## src/rtl/div_period_mon.sv

```systemverilog
// Divided-clock period monitor: measures high/low phase lengths of div_in in clk cycles,
// checks them against expected lengths, reports lock and errors. Optional DIV_MON_SYNC_EN adds a 2-flop input synchronizer.
module div_period_mon #(
   parameter int CNT_W  = 16,
   parameter int TOL    = 1,
   parameter int LOCK_N = 4
) (
   input  logic             clk,
   input  logic             rst_n,
   input  logic             div_in,
   input  logic [CNT_W-1:0] exp_high,
   input  logic [CNT_W-1:0] exp_low,
   input  logic             err_clr,
   output logic [CNT_W-1:0] high_cnt,
   output logic [CNT_W-1:0] low_cnt,
   output logic             phase_valid,
   output logic             locked,
   output logic             err,
   output logic [7:0]       err_cnt
);

   typedef enum logic [0:0] {
      WAIT_EDGE = 1'b0,
      MEASURE   = 1'b1
   } state_t;

   localparam int               GR_W    = $clog2(LOCK_N + 1);
   localparam logic [GR_W-1:0]  LOCK_V  = GR_W'(LOCK_N);
   localparam logic [GR_W-1:0]  GR_ONE  = GR_W'(1);
   localparam logic [CNT_W:0]   TOL_X   = (CNT_W + 1)'(TOL);
   localparam logic [CNT_W-1:0] CNT_MAX = {CNT_W{1'b1}};
   localparam logic [CNT_W-1:0] CNT_ONE = CNT_W'(1);

   state_t           state_r, state_nxt_s;
   logic             lvl_src_s;
   logic             lvl_r, lvl_d_r;
   logic             edge_s;
   logic [CNT_W-1:0] cnt_r;
   logic [CNT_W-1:0] high_cnt_r, low_cnt_r;
   logic             phase_valid_r, locked_r, err_r;
   logic [7:0]       err_cnt_r;
   logic [GR_W-1:0]  gr_r, gr_inc_s;
   logic [CNT_W:0]   cnt_x_s, lim_s, exp_fin_x_s, diff_s;
   logic             cap_s, good_s, bad_s;

`ifdef DIV_MON_SYNC_EN
   logic sync1_r, sync2_r;

   // two-flop synchronizer for an asynchronous div_in
   always_ff @(posedge clk or negedge rst_n) begin
      if (!rst_n) begin
         sync1_r <= 1'b0;
         sync2_r <= 1'b0;
      end else begin
         sync1_r <= div_in;
         sync2_r <= sync1_r;
      end
   end

   assign lvl_src_s = sync2_r;
`else
   assign lvl_src_s = div_in;
`endif

   // level register, its delayed copy and the saturating phase counter
   always_ff @(posedge clk or negedge rst_n) begin
      if (!rst_n) begin
         lvl_r   <= 1'b0;
         lvl_d_r <= 1'b0;
         cnt_r   <= '0;
      end else begin
         lvl_r   <= lvl_src_s;
         lvl_d_r <= lvl_r;
         if (edge_s) begin
            cnt_r <= CNT_ONE;
         end else if (cnt_r != CNT_MAX) begin
            cnt_r <= cnt_r + CNT_ONE;
         end else begin
            cnt_r <= cnt_r;
         end
      end
   end

   assign edge_s = lvl_r ^ lvl_d_r;

   // Timeout uses the level now being held; the phase check uses the level that just ended.
   assign cnt_x_s     = {1'b0, cnt_r};
   assign lim_s       = {1'b0, (lvl_r ? exp_high : exp_low)} + TOL_X;
   assign exp_fin_x_s = {1'b0, (lvl_d_r ? exp_high : exp_low)};
   assign diff_s      = (cnt_x_s > exp_fin_x_s) ? (cnt_x_s - exp_fin_x_s) : (exp_fin_x_s - cnt_x_s);
   assign gr_inc_s    = (gr_r == LOCK_V) ? gr_r : (gr_r + GR_ONE);

   // state register
   always_ff @(posedge clk or negedge rst_n) begin
      if (!rst_n) begin
         state_r <= WAIT_EDGE;
      end else begin
         state_r <= state_nxt_s;
      end
   end

   // next state plus capture / good / bad decisions
   always_comb begin
      state_nxt_s = state_r;
      cap_s       = 1'b0;
      good_s      = 1'b0;
      bad_s       = 1'b0;
      case (state_r)
         WAIT_EDGE: begin
            if (edge_s) begin
               state_nxt_s = MEASURE;
            end else begin
               state_nxt_s = WAIT_EDGE;
            end
         end
         MEASURE: begin
            if (edge_s) begin
               cap_s = 1'b1;
               if (diff_s <= TOL_X) begin
                  good_s = 1'b1;
               end else begin
                  bad_s = 1'b1;
               end
            end else if (cnt_x_s > lim_s) begin
               bad_s       = 1'b1;
               state_nxt_s = WAIT_EDGE;
            end else begin
               state_nxt_s = MEASURE;
            end
         end
         default: begin
            state_nxt_s = WAIT_EDGE;
         end
      endcase
   end

   // registered outputs, lock run and saturating error counter
   always_ff @(posedge clk or negedge rst_n) begin
      if (!rst_n) begin
         high_cnt_r    <= '0;
         low_cnt_r     <= '0;
         phase_valid_r <= 1'b0;
         err_r         <= 1'b0;
         locked_r      <= 1'b0;
         gr_r          <= '0;
         err_cnt_r     <= 8'd0;
      end else begin
         phase_valid_r <= cap_s;
         err_r         <= bad_s;
         if (cap_s && lvl_d_r) begin
            high_cnt_r <= cnt_r;
         end else if (cap_s) begin
            low_cnt_r <= cnt_r;
         end
         if (bad_s) begin
            gr_r     <= '0;
            locked_r <= 1'b0;
         end else if (good_s) begin
            gr_r     <= gr_inc_s;
            locked_r <= (gr_inc_s == LOCK_V);
         end
         if (err_clr) begin
            err_cnt_r <= bad_s ? 8'd1 : 8'd0;
         end else if (bad_s && (err_cnt_r != 8'hFF)) begin
            err_cnt_r <= err_cnt_r + 8'd1;
         end
      end
   end

   assign high_cnt    = high_cnt_r;
   assign low_cnt     = low_cnt_r;
   assign phase_valid = phase_valid_r;
   assign locked      = locked_r;
   assign err         = err_r;
   assign err_cnt     = err_cnt_r;

endmodule

```

## config.mk

```make
export PLATFORM = ihp-sg13g2
export DESIGN_NAME = div_period_mon
export DESIGN_NICKNAME = d
export VERILOG_FILES = /design/src/rtl/div_period_mon.sv
export SDC_FILE = /design/constraint.sdc
export NUM_CORES = 1
export LEC_CHECK = 0
export ABC_AREA = 1
export BUFFER_PORTS_ARGS = -buffer_cell sg13g2_buf_2
export CAP_MARGIN = 20
export CELL_PAD_IN_SITES_DETAIL_PLACEMENT = 1
export CELL_PAD_IN_SITES_GLOBAL_PLACEMENT = 2
export CORE_ASPECT_RATIO = 0.6
export CORE_UTILIZATION = 35
export CTS_CLUSTER_SIZE = 8
export DETAILED_ROUTE_END_ITERATION = 7
export PLACE_DENSITY_LB_ADDON = 0.3
export SYNTH_ARGS = -nofsm -noshare
export SYNTH_HDL_FRONTEND = slang
export SYNTH_SLANG_ARGS = --single-unit
```

## constraint.sdc

```tcl
create_clock -name clk -period 2.6 [get_ports clk]
set_clock_uncertainty 0.1 [all_clocks]
set_input_delay 0.13 -clock clk [delete_from_list [all_inputs] [get_ports clk]]
set_output_delay 0.13 -clock clk [all_outputs]
set_load 0.05 [all_outputs]
```

---- Word-level counts from Yosys, hierarchy flattened ----
Cells that the tools add are included.
operators by class
  add/sub/neg operators ................... 6
  eq/ne operators ......................... 4
  multiplexer cells ....................... 25
  bitwise gates (word level) .............. 3
  reductions and logical operators ........ 6
  order comparisons ....................... 3
operators with widths
  kind                                                                    count
  16-bit two-way mux                                                      4
  16-bit by 16-bit subtractor with 17-bit output                          2
  16-bit by 1-bit adder with 17-bit output, second input constant         1
  16-bit by 17-bit > comparator with 1-bit output                         1
  17-bit by 1-bit <= comparator with 1-bit output, second input constant  1
  17-bit two-way mux                                                      1
  16-bit by 1-bit adder with 16-bit output, second input constant         1
  16-bit > comparator                                                     1
  8-bit two-way mux                                                       2
  16-bit inequality test, second input constant                           1
  1-bit two-way mux                                                       14
  3-bit two-way mux                                                       3
  8-bit by 1-bit adder with 8-bit output, second input constant           1
  8-bit inequality test, second input constant                            1
  3-bit equality test, second input constant                              2
  2-bit nonzero test                                                      3
  3-bit by 1-bit adder with 3-bit output, second input constant           1
  1-bit logical AND                                                       2
  1-bit NOT                                                               2
  1-bit one-hot mux with 2 select lines                                   1
  2-bit AND reduction                                                     1
  1-bit bitwise XOR                                                       1
word-level totals
  flip-flop bits (word level) ............. 65
  logic and storage cells ................. 58
  output and inout port bits .............. 43
  input bits .............................. 36

---- Depth between registers and ports, before layout ----
Gate-level depths: netlist of run 1.
  depth in word-level cells ............... 10
  mapped depth ............................ 32
  gate-level depth less buffers ........... 29

---- Worst setup path before layout of run 1 ----
OpenSTA, ideal clock, no wires.
  kind .................................... reg2reg
  from .................................... reg lvl_r
  to ...................................... reg err_cnt_r[0] (netlist: err_cnt[0])
  path buffers ............................ 4
  slack ................................... 176 ps
  cell stages (with the launch flop) ...... 27
  arrival ................................. 2204 ps
  library setup time ...................... 120 ps
  period minus slack after synthesis ...... 2424 ps
  data required time ...................... 2380 ps
  cells stage by stage .................... dfrbpq_1 -> buf_16 -> nand2_1 -> nand2_2 -> nand2_2 -> nor3_2 -> nand4_1 -> buf_4 -> nor3_2 -> nand3_1 -> buf_4 -> nor2_2 -> nand3_1 -> nand2_2 -> nand2_2 -> nand2_2 -> nand3_1 -> nor2_2 -> nand2_2 -> nand2_2 -> nand2_2 -> a21oi_2 -> nand3_1 -> buf_4 -> nand2_2 -> nand2_2 -> nand2_2
between the ends
  word-level cells in the longest chain between the ends .. 8
  elaborated cells on any way between the ends .. 11
  classes of those cells .................. add/sub (1); order compare (1); mux (6); bitwise (1); reduce/logical (2)
RTL lines
  item                                                            line      source
  start: declaration                                              36        logic lvl_r, lvl_d_r;
  start signal: assignment                                        72        lvl_r <= lvl_src_s;
  16-bit two-way mux                                              88        assign lim_s = {1'b0, (lvl_r ? exp_high : exp_low)} + TOL_X;
  16-bit by 1-bit adder with 17-bit output                        88
  16-bit by 17-bit > comparator with 1-bit output                 124       end else if (cnt_x_s > lim_s) begin
  1-bit two-way mux                                               124
  1-bit two-way mux *                                             117       if (edge_s) begin
  1-bit two-way mux *                                             108       case (state_r)
  1-bit two-way mux / 1-bit logical AND (equally long branches)   163, 164
  8-bit two-way mux / 2-bit nonzero test (equally long branches)  --
  end signal: assignment                                          163       err_cnt_r <= bad_s ? 8'd1 : 8'd0;
  end signal: assignment                                          165       err_cnt_r <= err_cnt_r + 8'd1;
  end: declaration                                                41        logic [7:0] err_cnt_r;
Every way passes the cells marked *; elsewhere a longest branch is shown, timed or not.
A chain may end at the register's enable or synchronous reset.

---- Worst setup path after layout of run 1 ----
  from .................................... reg lvl_d_r
  to ...................................... reg gr_r[2]
between the ends
  word-level cells in the longest chain between the ends .. 8
  elaborated cells on any way between the ends .. 15
  classes of those cells .................. add/sub (2); order compare (2); mux (9); bitwise (1); reduce/logical (1)
RTL lines
  item                                                                                          line  source
  start: declaration                                                                            36
  start signal: assignment                                                                      73    lvl_d_r <= lvl_r;
  16-bit two-way mux                                                                            89    assign exp_fin_x_s = {1'b0, (lvl_d_r ? exp_high : exp_low)};
  16-bit by 16-bit subtractor with 17-bit output / 16-bit > comparator (equally long branches)  90    assign diff_s = (cnt_x_s > exp_fin_x_s) ? (cnt_x_s - exp_fin_x_s) : (exp_fin_x_s - cnt_x_s);
  17-bit two-way mux                                                                            90
  17-bit by 1-bit <= comparator with 1-bit output                                               119   if (diff_s <= TOL_X) begin
  1-bit two-way mux                                                                             119
  1-bit two-way mux                                                                             117
  1-bit two-way mux                                                                             108
  3-bit two-way mux / 2-bit nonzero test (equally long branches)                                --
  end signal: assignment                                                                        159   gr_r <= gr_inc_s;
  end: declaration                                                                              42    logic [GR_W-1:0] gr_r, gr_inc_s;
Parallel ways exist; a longest one is shown, timed or not.

==> results.py, run 1 <==
metrics = {
    "min_path": {
        "hold_depth": 2,
        "hp-class": "reg2reg",
        "worstHoldStart": "high_cnt[4]",
        "hold_end": "high_cnt[4]",
    },
    "power": {
        "peakVddDrop_mv": 8.40,
        "power.density_nw_per_um2": 261,
        "p_leak_nw": 808,
    },
    "critical_path": {
        "crit_path_max_fanout": 8,
        "path_buf_inv": 11,
        "r2r-start": "lvl_d_r",
        "end_kind": "flop",
        "rrSetupSlack_ns": -0.05,
        "critical_path.top_delay_family": "simple AND/OR/NAND/NOR gates",
        "critPathKind": "reg2reg",
        "r2r_end": "gr_r[2]",
        "critPathArrivalTime_ns": 2.72,
        "cp.required_ns": 2.67,
        "crit_top_cell": "nand2_2",
        "slowest_stage": "dfrbpq_2",
        "reg2reg_depth": 30,
        "start_kind": "flop",
        "cpPeakStageDelay_ns": 0.19,
    },
    "routing": {
        "wl_metal3_mm": 13.4,
        "initialDrtViolationCount": 229,
        "metal4WireLength_um": 285,
        "totalWireLength_mm": 27.0,
        "vias": 5980,
        "drcViolationCount": 0,
        "route.layer.metal2.wl_mm": 13.3,
        "drt_pre_antenna_iters": 4,
        "routedWlPerCell_um": 24.1,
        "vias_per_cell": 5.35,
        "postRouteAntennaNets": 0,
    },
    "run_status": {
        "status": "finished, violations left",
        "failed_checks": "fanout limit, setup timing",
    },
    "clocking": {
        "worstSkewPairLatency_ns": 0.30,
        "clock-sinks": 65,
        "path_clk_slew_ns": 0.03,
        "h-tree-depth": 4,
        "clockBufferDepth": 2,
        "cts_buffers": 17,
        "cts_tree": "done",
        "root_buffer": "buf_8",
    },
    "place": {
        "globalplace.congestion": 0.526,
        "place_area_um2": 11200,
        "dp_cells": 1046,
        "numPortBuffers": 78,
        "place_hpwl_mm": 21.7,
    },
    "timing": {
        "rsz0062_at_grt": "yes",
        "worst_slack_ns": -0.0469,
        "drv_slew": 0,
        "max_freq_mhz": 378,
        "drv_fanout": 1,
        "slew_headroom": 0.903,
        "hold_viol": 0,
        "period_minus_slack_ns": 2.65,
        "finalCritPeriodShare": 1.02,
        "setup_violations": 8,
        "tightest_slew_ns": 0.243,
    },
    "yosys": {
        "synth.net_count": 871,
        "synthFlopType": "dfrbpq_1",
        "synth.area.top_cells": "dfrbpq_1 33%, nand2_1 17%, nor2_1 7.4%, o21ai_1 7.3%, inv_1 6.3%",
        "synth_top_area_frac": 0.333,
        "synthCells": 835,
        "yosysMostFrequentCell": "nand2_1",
        "synth_cell_types": 31,
        "syn_area_per_cell_um2": 11.5,
        "synth-seq-cells": 65,
        "yosys.area.top_type": "dfrbpq_1",
        "seq_area_frac_synth": 0.333,
        "ys_top_cells_by_count": "226 x nand2_1, 111 x inv_1, 98 x nor2_1",
        "yosysWarnings": 1,
        "syn-cell-area_um2": 9580,
    },
    "global_routing": {
        "grt_pass1_wl_mm": 41.9,
        "grt_max_degree": 17,
        "grt_pass1_vias": 6522,
        "antenna_found_initial": 0,
        "overflow": 0,
        "grt_use_total": 0.0886,
    },
    "floorplan": {
        "initial_utilization": 0.360,
        "tap_cells": 0,
        "die_w_um": 249,
        "ios": 79,
        "fp-row-count": 33,
        "die_area_um2": 40500,
        "core_um2": 26600,
        "dieHeight_um": 163,
    },
    "cells_and_area": {
        "antennaDiodeCount": 0,
        "stdcell_area_um2": 12900,
        "drive_gt1_frac": 0.250,
        "fin_nets": 1141,
        "area_delta_synth_final_pct": 34.7,
        "final_cells": 1118,
    },
    "flow_run": {
        "drv_cap": 0,
    },
}
tightest hold or removal path, stage by stage (launching register included):
cell	delay [ns]
dfrbpq_1	0.17
nand2_1	0.04
o21ai_1	0.04
through the flow:
step                      power [mW]   util  setup slack, ns  hold slack, ns  TNS [ns]
final                           3.37  0.485          -0.0469           0.190    -0.135
after floorplan                 1.75      -            0.176          0.0622         0
after detailed placement        1.96  0.422           -0.348           0.123     -3.91
after global routing            3.50  0.485           -0.261           0.191     -3.07
after CTS                       3.36  0.468          -0.0259           0.179   -0.0861
after global placement          1.95  0.422           -0.213           0.122     -2.36
placed cells by master, fill, tap and decap left out, drive strengths merged:
master and count:
and2 2, xor2 1, nor3 17, or2 1, o21ai 77, a22oi 7
nor2b 4, dfrbpq 65, mux2 4, inv 135, nand4 3, a21oi 57
nand3 53, a21o 6, nand3b 1, xnor2 14, buf 289, nand2 257
dlygate4sd3 3, nor2 105, nand2b 17
kinds of logic after synthesis:
logic type	share of synthesized area
flops	0.333
simple gates	0.384
mux	0.00758
xor+xnor	0.0227
buf+inv	0.108
compound gates	0.145
cell type report:
class / instances / area [um^2]
clock buffers: 17 / 749
clock inverters: 15 / 81.6
fillers: 2072 / 13700
inverters: 120 / 735
multi-input cells: 626 / 5700
flip-flops and latches: 65 / 3190
repair buffers: 275 / 2450
how the worst max path moves through the flow:
stage | slack, ns | from | endpoint | cells after the start
after floorplan | 0.18 | lvl_r | err_cnt[0] | 26
after global placement | -0.21 | lvl_d_r | err_cnt[3] | 24
after detailed placement | -0.35 | lvl_d_r | locked | 25
after CTS | -0.03 | lvl_r | err_cnt[2] | 25
after global routing | -0.26 | lvl_d_r | gr_r[2] | 27
final | -0.05 | lvl_d_r | gr_r[2] | 30
power breakdown:
part | internal, mW | switching [mW] | total (mW)
logic | 0.213 | 0.369 | 0.582
registers | 1.40 | 0.0186 | 1.42
clock network | 0.937 | 0.435 | 1.37
total | 2.55 | 0.822 | 3.37
repair_timing:
item / in CTS / in global routing
hold buffers: 3 / 0
cloned: 0 / 0
pin swaps: 32 / 44
gates resized for setup: 50 / 71
setup endpoints to repair: 13 / 27
endpoints found under the hold margin: 6 / 0
setup buffers: 16 / 22
state kept, by name, summed over array words and instances (netlist names):
signal / flops
cnt_r: 16
err: 1
err_cnt: 8
gr_r: 3
high_cnt: 16
locked: 1
low_cnt: 16
lvl_d_r: 1
lvl_r: 1
phase_valid: 1
state_r: 1
routing by layer:
metal | global-route usage | part of all wire
Metal4 | 0 | 0.011
Metal5 | 0 | 0
Metal3 | 0.162 | 0.50
Metal2 | 0.195 | 0.49
No activity file was read; power rests on OpenSTA's default activity.
==> run 2: changes to the inputs <==
--- a/config.mk
+++ b/config.mk
@@ -14,7 +14,7 @@
 export CORE_UTILIZATION = 35
 export CTS_CLUSTER_SIZE = 8
 export DETAILED_ROUTE_END_ITERATION = 7
-export PLACE_DENSITY_LB_ADDON = 0.3
+export PLACE_DENSITY = 0.93
 export SYNTH_ARGS = -nofsm -noshare
 export SYNTH_HDL_FRONTEND = slang
 export SYNTH_SLANG_ARGS = --single-unit
==> results.py, run 2 (same netlist as run 1, synthesis figures left out) <==
metrics = {
    "run_status": {
        "status": "finished, violations left",
        "failed_checks": "fanout limit, setup timing",
    },
    "global_routing": {
        "grt_pass1_wl_mm": 44.4,
        "grt_use_total": 0.0947,
        "overflow": 0,
        "grt_max_degree": 17,
        "grt_pass1_vias": 6629,
        "antenna_found_initial": 0,
    },
    "critical_path": {
        "critPathArrivalTime_ns": 2.86,
        "critical_path.top_delay_family": "simple AND/OR/NAND/NOR gates",
        "cpPeakStageDelay_ns": 0.24,
        "crit_path_max_fanout": 8,
        "crit_path_start": "lvl_d_r",
        "critPathKind": "reg2reg",
        "slowest_stage": "nand3_1",
        "end_kind": "flop",
        "crit_top_cell": "nand2_2",
        "start_kind": "flop",
        "r2r-start": "lvl_d_r",
        "cp.required_ns": 2.68,
        "path_buf_inv": 6,
    },
    "timing": {
        "rsz0062_at_grt": "yes",
        "tightest_slew_ns": 0.260,
        "slew_headroom": 0.896,
        "worst_slack_ns": -0.178,
        "finalCritPeriodShare": 1.07,
        "max_freq_mhz": 360,
        "hold_viol": 0,
        "drv_slew": 0,
        "setup_tns_ns": -1.68,
        "period_minus_slack_ns": 2.78,
        "setup_violations": 12,
        "drv_fanout": 1,
    },
    "flow_run": {
        "drv_cap": 0,
    },
    "floorplan": {
        "die_w_um": 249,
        "core_um2": 26600,
        "die_area_um2": 40500,
        "fp-row-count": 33,
        "tap_cells": 0,
        "dieHeight_um": 163,
        "ios": 79,
        "initial_utilization": 0.360,
    },
    "place": {
        "numPortBuffers": 78,
        "globalplace.congestion": 0.495,
        "place_hpwl_mm": 22.7,
        "dp_cells": 1064,
    },
    "routing": {
        "wl_metal3_mm": 14.2,
        "routedWlPerCell_um": 26.0,
        "drcViolationCount": 0,
        "vias": 6345,
        "route.layer.metal2.wl_mm": 14.4,
        "vias_per_cell": 5.58,
        "metal4WireLength_um": 956,
        "initialDrtViolationCount": 309,
        "postRouteAntennaNets": 0,
        "drt_pre_antenna_iters": 4,
        "totalWireLength_mm": 29.6,
    },
    "min_path": {
        "hp-class": "reg2reg",
        "worstHoldStart": "high_cnt[8]",
    },
    "clocking": {
        "clock-sinks": 65,
        "cts_tree": "done",
        "h-tree-depth": 4,
        "worstSkewPairLatency_ns": 0.29,
        "path_clk_slew_ns": 0.03,
        "root_buffer": "buf_8",
        "cts_buffers": 17,
        "clockBufferDepth": 2,
    },
    "cells_and_area": {
        "fillers": 2044,
        "drive_gt1_frac": 0.227,
        "final_util": 0.490,
        "area_delta_synth_final_pct": 36.0,
        "final_cells": 1138,
        "layout_commonest_cell": "nand2_1",
        "antennaDiodeCount": 0,
        "layout_common_cells": "189 x nand2_1, 179 x buf_1, 122 x inv_1",
        "fin_nets": 1161,
    },
    "power": {
        "power.density_nw_per_um2": 260,
        "finalPower_mw": 3.38,
        "p_leak_nw": 799,
        "peakVddDrop_mv": 4.41,
    },
}
run 2: cell count changes in the layout (fill, tap and decap cells not counted), moves of 2 or more:
cell	before	now
dfrbpq_2	2	4
a21oi_1	45	48
buf_4	7	3
inv_1	119	122
dfrbpq_1	63	61
nor2_2	42	29
nand2_1	187	189
nand2_2	70	68
buf_2	96	94
nor2_1	63	76
buf_1	158	179
buf_8	11	15
a21oi_2	12	9
run 2: routing by layer:
| metal | global-route usage | vias to the layer above | share of wire |
|---|---|---|---|
| Metal1 | - | 3287 | - |
| Metal2 | 0.215 | 2931 | 0.49 |
| Metal3 | 0.167 | 123 | 0.48 |
| Metal4 | 0.00154 | 4 | 0.032 |
| Metal5 | 0 | - | 0.00041 |
run 2: area by class of cell:
cell class	count	area, um^2	area share
multi-input combinational	626	5620	0.432
sequential	65	3190	0.245
timing repair buffer	295	2670	0.205
clock buffer	17	749	0.0575
inverter	120	715	0.0549
clock inverter	15	81.6	0.00627
run 2: where the power goes:
part / switching, mW / internal, mW / total, mW
logic: 0.387 / 0.229 / 0.615
clock network: 0.407 / 0.937 / 1.35
registers: 0.0200 / 1.40 / 1.42
total: 0.814 / 2.57 / 3.38
run 2: worst register-to-register path, stage by stage (launching register included):
cell and delay, ns:
dfrbpq_2 0.20, buf_8 0.08, buf_8 0.08, buf_8 0.08, nand2_2 0.04, nand3_1 0.24
nand3_1 0.13, nand3_1 0.15, nand2_2 0.07, nand2_2 0.05, nand2_2 0.04, nand2_2 0.05
nand2_2 0.05, nand2_2 0.05, nand2_2 0.06, nand2_2 0.09, buf_8 0.10, buf_1 0.08
o21ai_1 0.15, nand2_1 0.08, nand2_1 0.06, nand2_2 0.06, nor3_2 0.11, nand2_2 0.09
nand3_1 0.08, buf_2 0.11, nand3_1 0.11, nand2_2 0.06
run 2: final timing paths:
path / end / slack [ns] / depth (start not counted)
worst max-delay path: err_cnt[0] / -0.18 / 27
worst min-delay path: high_cnt[8] / 0.19 / 2
worst max register to register: err_cnt[0] / -0.18 / 27
worst min register to register: high_cnt[8] / 0.19 / 2
max in group asynchronous: cnt_r[14] / 1.28 / 5
min in group asynchronous: low_cnt[15] / 0.34 / 2
run 2: stage by stage:
step / worst slack, ns / cell area [um^2] / hold slack (ns)
6_report: -0.178 / 13000 / 0.191
5_1_grt: -0.305 / 13000 / 0.204
3_3_place_gp: -0.0642 / 11400 / 0.122
2_1_floorplan: 0.176 / 9580 / 0.0622
4_1_cts: -0.0478 / 12600 / 0.192
3_5_place_dp: -0.196 / 11400 / 0.124
run 2: repair_timing:
item                       CTS  global route
pin swaps                   18            41
hold endpoints to repair     5             0
setup buffers               21            19
gates cloned                 0             0
hold buffers                 3             0
setup endpoints to repair   13            28
resized for setup           39            67
